===== src/rtl/hazard_forward_unit_if.sv =====
// hazard_forward_unit_if: D/E/M-stage hazard signals between the pipeline and the hazard unit
interface hazard_forward_unit_if #(
  parameter int CNT_W = 32
);
  logic [4:0]       rs_d;
  logic [4:0]       rt_d;
  logic             uses_rs_d;
  logic             uses_rt_d;
  logic [4:0]       write_reg_e;
  logic             reg_write_e;
  logic             mem_to_reg_e;
  logic [31:0]      alu_out_e;
  logic             branch_e;
  logic             zero_e;
  logic [1:0]       j_inst_e;
  logic [31:0]      read_data_m;
  logic             forward_src_a_enabled;
  logic [31:0]      forward_src_a;
  logic             forward_src_b_enabled;
  logic [31:0]      forward_src_b;
  logic             stall_f;
  logic             stall_d;
  logic             flush_d;
  logic             flush_e;
  logic             pc_src_e;
  logic [CNT_W-1:0] stall_count;
  logic [CNT_W-1:0] flush_count;
  modport master (
    output rs_d, rt_d, uses_rs_d, uses_rt_d, write_reg_e, reg_write_e, mem_to_reg_e,
           alu_out_e, branch_e, zero_e, j_inst_e, read_data_m,
    input  forward_src_a_enabled, forward_src_a, forward_src_b_enabled, forward_src_b,
           stall_f, stall_d, flush_d, flush_e, pc_src_e, stall_count, flush_count
  );
  modport slave (
    input  rs_d, rt_d, uses_rs_d, uses_rt_d, write_reg_e, reg_write_e, mem_to_reg_e,
           alu_out_e, branch_e, zero_e, j_inst_e, read_data_m,
    output forward_src_a_enabled, forward_src_a, forward_src_b_enabled, forward_src_b,
           stall_f, stall_d, flush_d, flush_e, pc_src_e, stall_count, flush_count
  );
endinterface


===== src/rtl/hazard_forward_unit.sv =====
// hazard_forward_unit: E/M/W forwarding, load-use stall, redirect flush and event counters
module hazard_forward_unit #(
  parameter int         CNT_W    = 32,
  parameter logic [4:0] REG_ZERO = 5'd0
) (
  input logic                  clk,
  input logic                  rst,
  hazard_forward_unit_if.slave hz_io
);
  logic [4:0]       write_reg_m_q, write_reg_w_q;
  logic             reg_write_m_q, mem_to_reg_m_q, reg_write_w_q;
  logic [31:0]      alu_out_m_q, result_w_q, result_m;
  logic [CNT_W-1:0] stall_count_q, stall_count_d, flush_count_q, flush_count_d;
  logic [33:0]      fa, fb;
  logic             pc_src, lu;
  // {load_hazard, enable, data}; an E-stage load match blocks older M/W matches
  function automatic logic [33:0] fwd(input logic [4:0] r, input logic u);
    if (!u || r == REG_ZERO) return '0;
    if (hz_io.reg_write_e && hz_io.write_reg_e == r)
      return hz_io.mem_to_reg_e ? {2'b10, 32'h0} : {2'b01, hz_io.alu_out_e};
    if (reg_write_m_q && write_reg_m_q == r) return {2'b01, result_m};
    if (reg_write_w_q && write_reg_w_q == r) return {2'b01, result_w_q};
    return '0;
  endfunction
  always_comb begin
    result_m      = mem_to_reg_m_q ? hz_io.read_data_m : alu_out_m_q;
    fa            = fwd(hz_io.rs_d, hz_io.uses_rs_d);
    fb            = fwd(hz_io.rt_d, hz_io.uses_rt_d);
    pc_src        = (hz_io.branch_e && hz_io.zero_e) || (hz_io.j_inst_e != 2'd0);
    lu            = (fa[33] || fb[33]) && !pc_src;
    stall_count_d = (lu && !(&stall_count_q)) ? stall_count_q + 1'b1 : stall_count_q;
    flush_count_d = (pc_src && !(&flush_count_q)) ? flush_count_q + 1'b1 : flush_count_q;
  end
  always_comb begin
    hz_io.forward_src_a_enabled = rst && fa[32];
    hz_io.forward_src_a         = rst ? fa[31:0] : 32'h0;
    hz_io.forward_src_b_enabled = rst && fb[32];
    hz_io.forward_src_b         = rst ? fb[31:0] : 32'h0;
    hz_io.stall_f               = rst && lu;
    hz_io.stall_d               = rst && lu;
    hz_io.flush_d               = rst && pc_src;
    hz_io.flush_e               = rst && (lu || pc_src);
    hz_io.pc_src_e              = rst && pc_src;
    hz_io.stall_count           = rst ? stall_count_q : '0;
    hz_io.flush_count           = rst ? flush_count_q : '0;
  end
  always_ff @(posedge clk) begin
    if (!rst) begin
      write_reg_m_q  <= '0;
      reg_write_m_q  <= 1'b0;
      mem_to_reg_m_q <= 1'b0;
      alu_out_m_q    <= '0;
      write_reg_w_q  <= '0;
      reg_write_w_q  <= 1'b0;
      result_w_q     <= '0;
      stall_count_q  <= '0;
      flush_count_q  <= '0;
    end else begin
      write_reg_m_q  <= hz_io.write_reg_e;
      reg_write_m_q  <= hz_io.reg_write_e;
      mem_to_reg_m_q <= hz_io.mem_to_reg_e;
      alu_out_m_q    <= hz_io.alu_out_e;
      write_reg_w_q  <= write_reg_m_q;
      reg_write_w_q  <= reg_write_m_q;
      result_w_q     <= result_m;
      stall_count_q  <= stall_count_d;
      flush_count_q  <= flush_count_d;
    end
  end
endmodule


===== src/flat_wrapper.sv =====
// flat-port wrapper written by rule: the top's interface ports become plain ports
module hazard_forward_unit_flat 
#(
  parameter int         CNT_W    = 32,
  parameter logic [4:0] REG_ZERO = 5'd0
)
  (clk, rst, hz_io_rs_d, hz_io_rt_d, hz_io_uses_rs_d, hz_io_uses_rt_d, hz_io_write_reg_e, hz_io_reg_write_e, hz_io_mem_to_reg_e, hz_io_alu_out_e, hz_io_branch_e, hz_io_zero_e, hz_io_j_inst_e, hz_io_read_data_m, hz_io_forward_src_a_enabled, hz_io_forward_src_a, hz_io_forward_src_b_enabled, hz_io_forward_src_b, hz_io_stall_f, hz_io_stall_d, hz_io_flush_d, hz_io_flush_e, hz_io_pc_src_e, hz_io_stall_count, hz_io_flush_count);
  hazard_forward_unit_if #(.CNT_W(CNT_W)) hz_io_i ();
  input logic clk;
  input logic rst;
  input wire logic [$bits(hz_io_i.rs_d)-1:0] hz_io_rs_d;
  input wire logic [$bits(hz_io_i.rt_d)-1:0] hz_io_rt_d;
  input wire logic [$bits(hz_io_i.uses_rs_d)-1:0] hz_io_uses_rs_d;
  input wire logic [$bits(hz_io_i.uses_rt_d)-1:0] hz_io_uses_rt_d;
  input wire logic [$bits(hz_io_i.write_reg_e)-1:0] hz_io_write_reg_e;
  input wire logic [$bits(hz_io_i.reg_write_e)-1:0] hz_io_reg_write_e;
  input wire logic [$bits(hz_io_i.mem_to_reg_e)-1:0] hz_io_mem_to_reg_e;
  input wire logic [$bits(hz_io_i.alu_out_e)-1:0] hz_io_alu_out_e;
  input wire logic [$bits(hz_io_i.branch_e)-1:0] hz_io_branch_e;
  input wire logic [$bits(hz_io_i.zero_e)-1:0] hz_io_zero_e;
  input wire logic [$bits(hz_io_i.j_inst_e)-1:0] hz_io_j_inst_e;
  input wire logic [$bits(hz_io_i.read_data_m)-1:0] hz_io_read_data_m;
  output wire logic [$bits(hz_io_i.forward_src_a_enabled)-1:0] hz_io_forward_src_a_enabled;
  output wire logic [$bits(hz_io_i.forward_src_a)-1:0] hz_io_forward_src_a;
  output wire logic [$bits(hz_io_i.forward_src_b_enabled)-1:0] hz_io_forward_src_b_enabled;
  output wire logic [$bits(hz_io_i.forward_src_b)-1:0] hz_io_forward_src_b;
  output wire logic [$bits(hz_io_i.stall_f)-1:0] hz_io_stall_f;
  output wire logic [$bits(hz_io_i.stall_d)-1:0] hz_io_stall_d;
  output wire logic [$bits(hz_io_i.flush_d)-1:0] hz_io_flush_d;
  output wire logic [$bits(hz_io_i.flush_e)-1:0] hz_io_flush_e;
  output wire logic [$bits(hz_io_i.pc_src_e)-1:0] hz_io_pc_src_e;
  output wire logic [$bits(hz_io_i.stall_count)-1:0] hz_io_stall_count;
  output wire logic [$bits(hz_io_i.flush_count)-1:0] hz_io_flush_count;
  assign hz_io_i.rs_d = hz_io_rs_d;
  assign hz_io_i.rt_d = hz_io_rt_d;
  assign hz_io_i.uses_rs_d = hz_io_uses_rs_d;
  assign hz_io_i.uses_rt_d = hz_io_uses_rt_d;
  assign hz_io_i.write_reg_e = hz_io_write_reg_e;
  assign hz_io_i.reg_write_e = hz_io_reg_write_e;
  assign hz_io_i.mem_to_reg_e = hz_io_mem_to_reg_e;
  assign hz_io_i.alu_out_e = hz_io_alu_out_e;
  assign hz_io_i.branch_e = hz_io_branch_e;
  assign hz_io_i.zero_e = hz_io_zero_e;
  assign hz_io_i.j_inst_e = hz_io_j_inst_e;
  assign hz_io_i.read_data_m = hz_io_read_data_m;
  assign hz_io_forward_src_a_enabled = hz_io_i.forward_src_a_enabled;
  assign hz_io_forward_src_a = hz_io_i.forward_src_a;
  assign hz_io_forward_src_b_enabled = hz_io_i.forward_src_b_enabled;
  assign hz_io_forward_src_b = hz_io_i.forward_src_b;
  assign hz_io_stall_f = hz_io_i.stall_f;
  assign hz_io_stall_d = hz_io_i.stall_d;
  assign hz_io_flush_d = hz_io_i.flush_d;
  assign hz_io_flush_e = hz_io_i.flush_e;
  assign hz_io_pc_src_e = hz_io_i.pc_src_e;
  assign hz_io_stall_count = hz_io_i.stall_count;
  assign hz_io_flush_count = hz_io_i.flush_count;
  hazard_forward_unit #(.CNT_W(CNT_W), .REG_ZERO(REG_ZERO)) u_core (.clk(clk), .rst(rst), .hz_io(hz_io_i));
endmodule

===== config.mk =====
export PLATFORM = asap7
export DESIGN_NAME = hazard_forward_unit_flat
export DESIGN_NICKNAME = d
export VERILOG_FILES = /design/src/rtl/hazard_forward_unit_if.sv /design/src/rtl/hazard_forward_unit.sv /design/src/flat_wrapper.sv
export SDC_FILE = /design/constraint.sdc
export NUM_CORES = 1
export LEC_CHECK = 0
export ABC_CLOCK_PERIOD_IN_PS = 284
export BUFFER_PORTS_ARGS = -buffer_cell BUFx2_ASAP7_75t_R
export CORE_MARGIN = 1.5
export CORE_UTILIZATION = 49
export CORNER = BC
export DETAILED_ROUTE_END_ITERATION = 12
export PLACE_DENSITY_LB_ADDON = 0.2
export SLEW_MARGIN = 20
export SYNTH_ARGS = -nofsm -noshare
export SYNTH_HDL_FRONTEND = slang
export SYNTH_SLANG_ARGS = --single-unit

===== constraint.sdc =====
# times in ps, capacitances in fF
create_clock -name clk -period 284 [get_ports clk]
set_input_delay 28.4 -clock clk [delete_from_list [all_inputs] [get_ports clk]]
set_output_delay 28.4 -clock clk [all_outputs]
set_load 0.5 [all_outputs]

# [Yosys cells after proc, flatten, opt, wreduce, memory -nomap -nowiden]
# Cells that the tools add are included.
[op_classes] add_sub_neg=2 multipliers=0 div=0 order_cmp=0 eq_ne=6 shift=0 mux=42 bitwise_logic=0 reduce_logical=30
[ops] operator="$mux W34" n=17
[ops] operator="$mux W32" n=5
[ops] operator="$add A32 B1 Y32 const B" n=2
[ops] operator="$reduce_and A32 Y1" n=2
[ops] operator="$eq A5 B5 Y1" n=6
[ops] operator="$mux W1" n=20
[ops] operator="$logic_and A1 B1 Y1" n=15
[ops] operator="$logic_not A5 Y1" n=2
[ops] operator="$logic_not A1 Y1" n=5
[ops] operator="$logic_or A1 B1 Y1" n=5
[ops] operator="$reduce_bool A2 Y1" n=1
[word_totals] reg_bits=141 latchBits=0 ram_bits=0 rom_bits=0 input_bits=89 output_inout_bits=135 n_memories=0

# [Longest topological paths before layout]
# Gate-level depths: netlist of the first run.
[depth] ltp_word=17 depth_mapped=9 depth_no_buf=6

# [Least setup slack after synthesis of the first run]
# No wires, ideal clock.
[synth_timing] path_type="register to register" start="register u_core.stall_count_q[13]" end="register u_core.stall_count_q[12]" arrival_ps=233.4 required_time_ps=268.8 path_slack_ps=35.4 path_stages_with_launch=9 synth_period_minus_slack_ps=248.6 path_cell_list="DFFHQNx1 OR5x1 OR5x2 NOR3x2 AOI22x1 BUFx6f BUFx12f NAND3x2 AND3x2"
[synth_via] elab_chain_len=3
[synth_rtl] element="from (decl)" line_no="hazard_forward_unit.sv:13" source="logic [CNT_W-1:0] stall_count_q, stall_count_d, flush_count_q, flush_count_d;"
[synth_rtl] element="from (signal assigned)" line_no="hazard_forward_unit.sv:66" source="stall_count_q <= stall_count_d;"
[synth_rtl] element="$reduce_and A32 Y1" line_no="hazard_forward_unit.sv:31" source="stall_count_d = (lu && !(&stall_count_q)) ? stall_count_q + 1'b1 : stall_count_q;"
[synth_rtl] element="$logic_not A1 Y1" line_no="hazard_forward_unit.sv:31"
[synth_rtl] element="$logic_and A1 B1 Y1" line_no="hazard_forward_unit.sv:31"
# Every way passes these cells.
# A chain may end at the register's enable or synchronous reset.

# [Worst setup path in the final report of the first run]
[layout_timing] start="register u_core.write_reg_m_q[4]" end="output port hz_io_forward_src_b[23]"
[layout_via] elab_chain_len=9 elab_cells_between_ends=12 classes_between="eq/ne: 1; mux: 10; reduce/logical: 1"
[layout_rtl] element="from (decl)" line_no="hazard_forward_unit.sv:10" source="logic [4:0] write_reg_m_q, write_reg_w_q;"
[layout_rtl] element="from (signal assigned)" line_no="hazard_forward_unit.sv:59" source="write_reg_m_q <= hz_io.write_reg_e;"
[layout_rtl] element="$eq A5 B5 Y1 *" line_no="hazard_forward_unit.sv:21" source="if (reg_write_m_q && write_reg_m_q == r) return {2'b01, result_m};"
[layout_rtl] element="$logic_and A1 B1 Y1 *" line_no="hazard_forward_unit.sv:21"
[layout_rtl] element="$mux W34 or $mux W1 (tied branches)" line_no="hazard_forward_unit.sv:21"
[layout_rtl] element="$mux W34 or $mux W1 (tied branches)" line_no="hazard_forward_unit.sv:22, hazard_forward_unit.sv:21"
[layout_rtl] element="$mux W34 or $mux W1 (tied branches)" line_no="hazard_forward_unit.sv:23, hazard_forward_unit.sv:19"
[layout_rtl] element="$mux W34 *" line_no="hazard_forward_unit.sv:22" source="if (reg_write_w_q && write_reg_w_q == r) return {2'b01, result_w_q};"
[layout_rtl] element="$mux W34 *" line_no="hazard_forward_unit.sv:21"
[layout_rtl] element="$mux W34 *" line_no="hazard_forward_unit.sv:19" source="if (hz_io.reg_write_e && hz_io.write_reg_e == r)"
[layout_rtl] element="$mux W32 *" line_no="hazard_forward_unit.sv:38" source="hz_io.forward_src_b = rst ? fb[31:0] : 32'h0;"
[layout_rtl] element="to (decl)" line_no="flat_wrapper.sv:26" source="output wire logic [$bits(hz_io_i.forward_src_b)-1:0] hz_io_forward_src_b;"
# Every way passes the cells marked *; elsewhere a longest branch is shown, timed or not. The select of a mux whose other input is x is not followed.

==> results.json, run 1 <==
{
  "cp.arrival_ps": 278,
  "ys_warn_count": 1,
  "cts.sinks": 141,
  "required_ps": 256,
  "rows": 59,
  "synthFlopType": "DFFHQNx1",
  "p_seq_share_pct": 42.0,
  "max_clock_freq_mhz": 3270,
  "finalMaxSlewViolations": 0,
  "cts_tree": "done",
  "dr.pass1.iters": 4,
  "chipHeight_um": 19.1,
  "synth_compound_area_share_pct": 24.4,
  "n_antenna_cell": 0,
  "synthAdderAreaFrac_pct": 0,
  "switching_share_pct": 25.3,
  "seq_area_frac_synth_pct": 32.5,
  "clockBufferDepth": 2,
  "switching_power_mw": 0.473,
  "relSlewSlack_pct": 62.1,
  "rsz0062_at_grt": "yes",
  "gr-usage-all-layers_pct": 10.7,
  "setup_viol": 66,
  "violations": "negative setup slack",
  "internal_power_mw": 1.39,
  "crit_fanout": 8,
  "gp_congestion": 0.559,
  "layout_worst_path_cycle_share_pct": 108,
  "grt_pass1_vias": 9935,
  "coreArea_um2": 255,
  "wl_per_cell_um": 2.22,
  "finalWorstSetupSlack_ps": -22.0,
  "syn_to_final_growth_pct": 26.7,
  "syn_inst": 1039,
  "dp_slack_ps": 23.0,
  "num_io_pins": 224,
  "synth-xor-area-share_pct": 3.85,
  "hold_class": "input port to flip-flop",
  "synth_comb_area_leader": "simple AND/OR/NAND/NOR gates",
  "pwr-share-clk_pct": 44.5,
  "num_vias": 10900,
  "syn_area_um2": 126,
  "worst_slew_pin_slew_ps": 121,
  "layout_min_cycle_time_ps": 306,
  "synth_cell_types": 40,
  "stdcell_area_um2": 160,
  "htreeDepth": 4,
  "cts_root_buf": "BUFx4",
  "most-common-layout-cells": "BUFx2 (274), DFFHQNx1 (140), AND2x2 (118), AO21x1 (101), BUFx3 (88)",
  "synth-seq-cells": 141,
  "path_clk_slew_ps": 13,
  "wl_um": 3300,
  "drt_iter0_drc": 307,
  "cp-end-kind": "output pin",
  "ant_nets": 0,
  "fin_skew_ps": 5.10,
  "leakagePower_nw": 111,
  "powerDensity_mw_per_mm2": 11700,
  "status": "finished, violations left",
  "synth_area_leader_cell": "DFFHQNx1",
  "grt-ovfl-total": 0,
  "syn_area_per_cell_um2": 0.122,
  "startpoint_type": "flip-flop",
  "dpl-instance-area_um2": 143,
  "grt_start_max_net_pins": 104,
  "drc": 0,
  "hold_viol_final": 0,
  "total_power_mw": 1.87,
  "hpwlAfterDp_um": 2220,
  "die_area_um2": 363,
  "final_common_cell": "BUFx2",
  "syn_nets": 1128,
  "grt_pass1_wl_um": 5150,
  "portBuffers": 223,
  "maxCapViolCount": 0,
  "die_w_um": 19.1,
  "drive_above_1_share_pct": 48.0,
  "clkLatencyLatePin_ps": 63,
  "start_util_pct": 49.5,
  "synth-simple-area-share_pct": 31.2,
  "viasPerCell": 7.35,
  "synth_top_area_share_pct": 32.5,
  "async_flop_share_pct": 0,
  "critPathKind": "flip-flop to output pin",
  "synth.top_cells.by_area": "DFFHQNx1 (33%), AND2x2 (8.2%), AO21x1 (7.0%), NOR2x1 (5.0%), AND3x1 (4.6%)",
  "final_nets": 1443,
  "cts_buffers": 17,
  "ir_worst_vdd_mv": 4.88,
  "power_frac_comb_pct": 13.5
}
-- metrics by stage --
step / cells / TNS, ps / utilization [%] / hold slack, ps
after floorplan: 1039 / 0 / - / 30.6
after global placement: 1327 / 0 / 55.9 / 38.2
after detailed placement: 1327 / 0 / 55.9 / 38.6
after CTS: 1479 / -1137 / 62.1 / 0.449
after global routing: 1484 / -1668 / 62.7 / 0.259
final: 1484 / -1200 / 62.7 / 2.44
-- layer usage --
| metal | part of all wire, % | up-vias | global-route usage, % | wire length, um |
|---|---|---|---|---|
| M7 | 0 | - | 0 | 0 |
| M6 | 0 | 0 | 0 | 0 |
| M5 | 4.7 | 0 | 3.32 | 154 |
| M4 | 12 | 159 | 3.75 | 391 |
| M3 | 47 | 815 | 21.0 | 1540 |
| M2 | 37 | 5724 | 24.1 | 1210 |
| M1 | - | 4202 | - | - |
-- repair_timing --
action	CTS	global route
setup buffers	6	3
pin swaps	5	16
endpoints found under the hold margin	74	1
cloned	3	1
setup endpoints to repair	65	65
hold buffers	112	1
resized for setup	26	65
-- layout make-up --
class / instances / area [um^2]
Clock buffer: 22 / 4.78
Tap cell: 118 / 3.44
Inverter: 80 / 3.56
Fill cell: 1323 / 95.3
Timing Repair Buffer: 381 / 30.8
Sequential cell: 141 / 41.1
Multi-Input combinational cell: 733 / 75.4
Clock inverter: 9 / 1.05
-- Yosys cell counts, types with 24 or more instances --
cell      count
DFFHQNx1    141
AND2x2      118
AO21x1      101
INVx1        80
BUFx2        77
NOR2x1       72
AND3x1       67
NAND2x1      56
OAI21x1      47
OA211x2      34
AO221x1      32
OR3x1        30
OA21x2       29
AOI21x1      24
-- critical path: stages (launching register included) --
cell and delay (ps):
DFFHQNx1 42, BUFx3 18, OA222x2 26, AND5x2 35, NOR2x2 21, BUFx12f 19, AO221x1 22, AND3x1 14
BUFx3 13
-- worst paths after layout --
check                           start                  endpoint  slack [ps]  cells after the start
min reg2reg  u_core.stall_count_q[23]  u_core.stall_count_q[23]          39                      1
max           u_core.write_reg_m_q[4]   hz_io_forward_src_b[23]         -22                      8
min                               rst  u_core.flush_count_q[22]           2                      4
max reg2reg  u_core.stall_count_q[13]  u_core.stall_count_q[10]          21                      7
-- registers in the layout, indices dropped and copies added (netlist names) --
name                   cells
u_core.alu_out_m_q        32
u_core.write_reg_w_q       5
u_core.mem_to_reg_m_q      1
u_core.reg_write_m_q       1
u_core.write_reg_m_q       5
u_core.flush_count_q      32
u_core.reg_write_w_q       1
u_core.stall_count_q      32
u_core.result_w_q         32
-- cell families (layout without fill, tap and decap cells) --
| logic type | after synthesis | after routing |
|---|---|---|
| flops | 141 | 141 |
| xor+xnor | 30 | 30 |
| compound gates | 280 | 280 |
| simple gates | 423 | 423 |
| buf+inv | 165 | 492 |
-- power groups by stage --
stage	Sequential, mW	Clock [mW]	Combinational, mW
2_1_floorplan	0.807	0	0.151
3_3_place_gp	0.807	0	0.208
3_5_place_dp	0.808	0	0.209
4_1_cts	0.785	0.841	0.248
5_1_grt	0.785	0.861	0.261
6_report	0.785	0.831	0.251
(Power assumes the default switching activity.)
==> run 2: changes to the inputs <==
--- a/config.mk
+++ b/config.mk
@@ -7,10 +7,11 @@
 export LEC_CHECK = 0
 export ABC_CLOCK_PERIOD_IN_PS = 284
 export BUFFER_PORTS_ARGS = -buffer_cell BUFx2_ASAP7_75t_R
-export CORE_MARGIN = 1.5
+export CORE_ASPECT_RATIO = 1.4
 export CORE_UTILIZATION = 49
 export CORNER = BC
 export DETAILED_ROUTE_END_ITERATION = 12
+export GPL_ROUTABILITY_DRIVEN = 0
 export PLACE_DENSITY_LB_ADDON = 0.2
 export SLEW_MARGIN = 20
 export SYNTH_ARGS = -nofsm -noshare
==> run 2 against run 1 <==
The run still ends with negative setup slack unresolved. Critical path depth unchanged. Clock skew decreased by 1.2 ps. Via count is 1.5% lower. Global-route usage increased by 1.1 points. Non-clock buffer count is 5 higher. Register-to-register slack got worse by 10 ps. Sequential share of layout area decreased by 0.45 points. Count of clock-buffer cells in the layout grew 7. Wire length shrank 2.7%. Clock power grew 15%. Worst hold slack improved by 0.82 ps. Critical endpoint is now hz_io_forward_src_a[4].
==> results.json, run 2 (synthesized netlist as in run 1, its figures left out) <==
{
  "hpwlAfterDp_um": 2170,
  "dp_slack_ps": 14.7,
  "cp-end-kind": "output pin",
  "layout_min_cycle_time_ps": 305,
  "fill_cells": 1400,
  "multi_input_area_um2": 76.5,
  "critPathKind": "flip-flop to output pin",
  "violations": "negative setup slack",
  "grt_pass1_vias": 10200,
  "ir_worst_vdd_mv": 5.85,
  "ant_nets": 0,
  "most-common-layout-cells": "BUFx2 (278), DFFHQNx1 (140), AND2x2 (118), AO21x1 (101), BUFx3 (93)",
  "cts_buffers": 17,
  "rows": 70,
  "drc": 0,
  "rsz0062_at_grt": "yes",
  "wl_um": 3210,
  "die_w_um": 15.6,
  "maxCapViolCount": 0,
  "worst_slew_pin_slew_ps": 108,
  "final_common_cell": "BUFx2",
  "fin_util_pct": 63.9,
  "powerDensity_mw_per_mm2": 12200,
  "viasPerCell": 7.10,
  "setup_viol": 65,
  "layout_worst_path_cycle_share_pct": 108,
  "clockBufferDepth": 2,
  "finalWorstSetupSlack_ps": -21.3,
  "status": "finished, violations left",
  "chipHeight_um": 21.0,
  "stdcell_area_um2": 163,
  "drt_iter0_drc": 250,
  "grt_start_max_net_pins": 103,
  "start_util_pct": 49.5,
  "required_ps": 256,
  "num_vias": 10700,
  "use_m2_pct": 24.4,
  "drive_above_1_share_pct": 49.5,
  "grt_pass1_wl_um": 5020,
  "htreeDepth": 4,
  "dpl-instance-area_um2": 143,
  "cts_root_buf": "BUFx4",
  "num_io_pins": 224,
  "portBuffers": 223,
  "clkLatencyLatePin_ps": 64,
  "gr-usage-all-layers_pct": 11.8,
  "placed_cells": 1348,
  "seq_area_um2": 41.1,
  "dr.pass1.iters": 7,
  "wl_per_cell_um": 2.12,
  "coreArea_um2": 255,
  "grt_use_m3_pct": 25.8,
  "max_clock_freq_mhz": 3280,
  "leakagePower_nw": 113,
  "startpoint_type": "flip-flop",
  "busiest_layer": "M3",
  "grt_use_m4_pct": 3.65,
  "path_clk_slew_ps": 12,
  "fin_skew_ps": 3.91,
  "die_area_um2": 327,
  "n_antenna_cell": 0,
  "grt-ovfl-total": 0,
  "final_nets": 1448,
  "fin_cells": 1512,
  "setup_tns_ps": -1084,
  "cts_tree": "done",
  "cts.sinks": 141,
  "hold_class": "input port to flip-flop",
  "syn_to_final_growth_pct": 29.0,
  "finalMaxSlewViolations": 0,
  "relSlewSlack_pct": 66.2,
  "crit_fanout": 7,
  "cp.arrival_ps": 277,
  "hold_viol_final": 0
}
[run 2: layer usage]
layer | up-vias | wire (um)
M7 | - | 0
M6 | 0 | 0
M5 | 0 | 107
M4 | 122 | 307
M3 | 658 | 1670
M2 | 5743 | 1130
M1 | 4211 | -
[run 2: what timing repair did]
action	CTS	global route
gates resized for setup	74	34
setup buffers	11	0
pin swaps	34	41
gates cloned	3	0
setup endpoints to repair	66	66
hold buffers	110	8
hold endpoints to repair	71	8
[run 2: worst paths after layout]
check	from	end	slack, ps	depth (start not counted)
setup / recovery	u_core.write_reg_w_q[0]	hz_io_forward_src_a[4]	-21	8
hold / removal	hz_io_alu_out_e[15]	u_core.alu_out_m_q[15]	3	4
hold reg to reg	u_core.flush_count_q[6]	u_core.flush_count_q[6]	38	1
setup reg to reg	u_core.stall_count_q[2]	u_core.stall_count_q[18]	11	7
[run 2: area by class of cell]
class,instances,area share [%]
inverters,80,2.16
multi-input cells,733,46.9
well taps,140,2.50
clock inverters,3,0.134
repair buffers,386,19.1
clock buffers,29,3.93
flip-flops and latches,141,25.2
[run 2: through the flow]
| stage | total power, mW | hold WS [ps] |
|---|---|---|
| CTS | 1.99 | 0.343 |
| floorplan | 0.958 | 30.6 |
| global route | 2.04 | -0.435 |
| finish | 2.00 | 3.26 |
| detailed placement | 1.02 | 38.4 |
| global placement | 1.01 | 37.7 |
[run 2: critical path, cell delays in order (launching register included)]
cell      delay [ps]
DFFHQNx1          44
XNOR2x2           28
OR4x1             27
OR3x1             27
OR2x6             25
BUFx12f           16
NOR2x1             9
OA211x2           20
BUFx3             12
[run 2: report_power, final]
group | switching, mW | leakage [nW] | internal (mW) | total, mW
logic | 0.125 | 83.5 | 0.127 | 0.252
clock network | 0.319 | 6.30 | 0.637 | 0.956
registers | 0.0174 | 23.0 | 0.770 | 0.788
==> run 3: changes to the inputs <==
--- a/config.mk
+++ b/config.mk
@@ -8,7 +8,7 @@
 export ABC_CLOCK_PERIOD_IN_PS = 284
 export BUFFER_PORTS_ARGS = -buffer_cell BUFx2_ASAP7_75t_R
 export CORE_ASPECT_RATIO = 1.4
-export CORE_UTILIZATION = 49
+export CORE_UTILIZATION = 52
 export CORNER = BC
 export DETAILED_ROUTE_END_ITERATION = 12
 export GPL_ROUTABILITY_DRIVEN = 0
==> run 3 against run 2 <==
The run still ends with negative setup slack unresolved. Critical endpoint is now hz_io_forward_src_a[26]. Global-route usage increased by 0.36 points. Flip-flop and latch count unchanged. Clock power shrank 6.1%. Critical path type unchanged. Combinational power barely moved. Sequential share of layout area hardly changed. First-iteration DRC count down 15%. Final cell count is 0.26% lower.
==> results.json, run 3 (synthesized netlist as in run 1, its figures left out) <==
{
  "power_frac_comb_pct": 13.1,
  "final_nets": 1448,
  "wl_m3_um": 1570,
  "stdcell_area_um2": 163,
  "gr-usage-all-layers_pct": 12.2,
  "hpwlAfterDp_um": 2100,
  "ant_nets": 0,
  "die_area_um2": 310,
  "grt_start_max_net_pins": 86,
  "finalMaxSlewViolations": 0,
  "startpoint_type": "flip-flop",
  "internal_power_mw": 1.44,
  "wl_per_cell_um": 2.07,
  "rsz0062_at_grt": "yes",
  "cp.depth": 7,
  "drt_iter0_drc": 213,
  "relSlewSlack_pct": 48.1,
  "viasPerCell": 7.15,
  "cp-end-kind": "output pin",
  "dpl-instance-area_um2": 143,
  "layout_min_cycle_time_ps": 316,
  "hold_class": "input port to flip-flop",
  "wl_m2_um": 1060,
  "grt_pass1_vias": 10200,
  "finalWorstSetupSlack_ps": -32.3,
  "drc": 0,
  "wl_m4_um": 378,
  "clkLatencyLatePin_ps": 64,
  "rr_startpoint": "u_core.flush_count_q[4]",
  "status": "finished, violations left",
  "die_w_um": 15.2,
  "powerDensity_mw_per_mm2": 11900,
  "cts_root_buf": "BUFx4",
  "switching_share_pct": 25.5,
  "rows": 68,
  "crit_chain": "INVx2 -> BUFx6f -> NAND2x1 -> OAI21x1 -> AO21x1 -> OA211x2 -> BUFx3",
  "crit_start": "u_core.mem_to_reg_m_q",
  "final_common_cell": "BUFx2",
  "path_clk_slew_ps": 14,
  "portBuffers": 223,
  "coreArea_um2": 241,
  "leakagePower_nw": 113,
  "hp-start": "hz_io_alu_out_e[2]",
  "chipHeight_um": 20.4,
  "grt-ovfl-total": 0,
  "cp.arrival_ps": 288,
  "crit_end": "hz_io_forward_src_a[26]",
  "maxCapViolCount": 0,
  "path_buf_inv": 3,
  "r2r_cells": 6,
  "cts.sinks": 141,
  "violations": "negative setup slack",
  "ir_worst_vdd_mv": 5.76,
  "placed_cells": 1341,
  "layout_worst_path_cycle_share_pct": 111,
  "start_util_pct": 52.5,
  "n_antenna_cell": 0,
  "clockBufferDepth": 2,
  "hold_viol_final": 0,
  "most-common-layout-cells": "BUFx2 (275), DFFHQNx1 (140), AND2x2 (118), AO21x1 (101), BUFx3 (89)",
  "r2r_slack_ps": 17,
  "pwr-share-clk_pct": 46.4,
  "dr.pass1.iters": 4,
  "syn_to_final_growth_pct": 29.0,
  "htreeDepth": 4,
  "crit_fanout": 64,
  "setup_viol": 65,
  "grt_pass1_wl_um": 4890,
  "fin_util_pct": 67.7,
  "dp_slack_ps": 14.4,
  "max_clock_freq_mhz": 3160,
  "fin_cells": 1508,
  "wl_um": 3130,
  "p_seq_share_pct": 40.6,
  "fin_skew_ps": 4.98,
  "cts_buffers": 17,
  "num_vias": 10800,
  "required_ps": 256,
  "switching_power_mw": 0.493,
  "timing.rr.end": "u_core.flush_count_q[11]",
  "cts_tree": "done",
  "cp_top_family": "compound AO/OA/AOI/OAI gates",
  "drive_above_1_share_pct": 49.3,
  "num_io_pins": 224,
  "max_stage_delay_ps": 39,
  "crit_slowest_cell": "DFFHQNx1",
  "critPathKind": "flip-flop to output pin",
  "worst_slew_pin_slew_ps": 166
}
run 3: changes by cell type in the layout (fill, tap and decap cells not counted), moves of 4 or more:
cell	previous run	this run
BUFx3	93	89
NOR2x2	20	14
BUFx6f	10	17
NOR2x1	52	58
BUFx4f	5	1
run 3: final cells by class:
type | count | area, um^2
clock inverter | 11 | 1.46
clock buffer | 21 | 5.12
fill | 1252 | 77.9
sequential | 141 | 41.1
inverter | 80 | 3.59
tap | 136 | 3.97
multi-input combinational | 733 | 76.3
timing repair buffer | 386 | 31.5
run 3: repair_timing:
item,in CTS,in global routing
endpoints found under the hold margin,72,6
setup buffers,9,5
setup endpoints to repair,66,65
hold buffers,111,6
gates cloned,3,1
resized for setup,95,14
pin swaps,40,38
run 3: worst min-delay path: cells and delay by family:
kind | cells | cell delay [ps]
buffers and inverters | 3 | 37
and+or+nand+nor | 1 | 13
run 3: worst min path at each step:
stage                          endpoint  slack, ps  cells past startpoint
2_1_floorplan     u_core.alu_out_m_q[0]         31                      1
3_3_place_gp   u_core.flush_count_q[31]         38                      1
3_5_place_dp   u_core.flush_count_q[31]         39                      1
4_1_cts          u_core.alu_out_m_q[10]        0.4                      4
5_1_grt           u_core.alu_out_m_q[9]        0.1                      4
6_report          u_core.alu_out_m_q[2]          2                      4
run 3: per-layer routing:
| layer | vias up | global-route usage (%) | share of wire, % |
|---|---|---|---|
| M7 | - | 0 | 0 |
| M6 | 0 | 0 | 0 |
| M5 | 0 | 3.67 | 3.9 |
| M4 | 141 | 4.20 | 12 |
| M3 | 735 | 25.7 | 50 |
| M2 | 5689 | 25.4 | 34 |
| M1 | 4211 | - | - |
run 3: per-stage QoR:
step	TNS (ps)	power, mW	hold WS, ps
2_1_floorplan	0	0.958	30.6
3_3_place_gp	0	1.01	38.2
3_5_place_dp	0	1.02	38.5
4_1_cts	-955	1.94	0.396
5_1_grt	-1418	1.98	0.0987
6_report	-1203	1.94	2.46
run 3: power by group through the flow:
stage / clock [mW] / sequential, mW / combinational [mW]
final: 0.898 / 0.786 / 0.253
after global routing: 0.926 / 0.786 / 0.263
after CTS: 0.905 / 0.786 / 0.247
after detailed placement: 0 / 0.807 / 0.208
after global placement: 0 / 0.807 / 0.207
after floorplan: 0 / 0.807 / 0.151
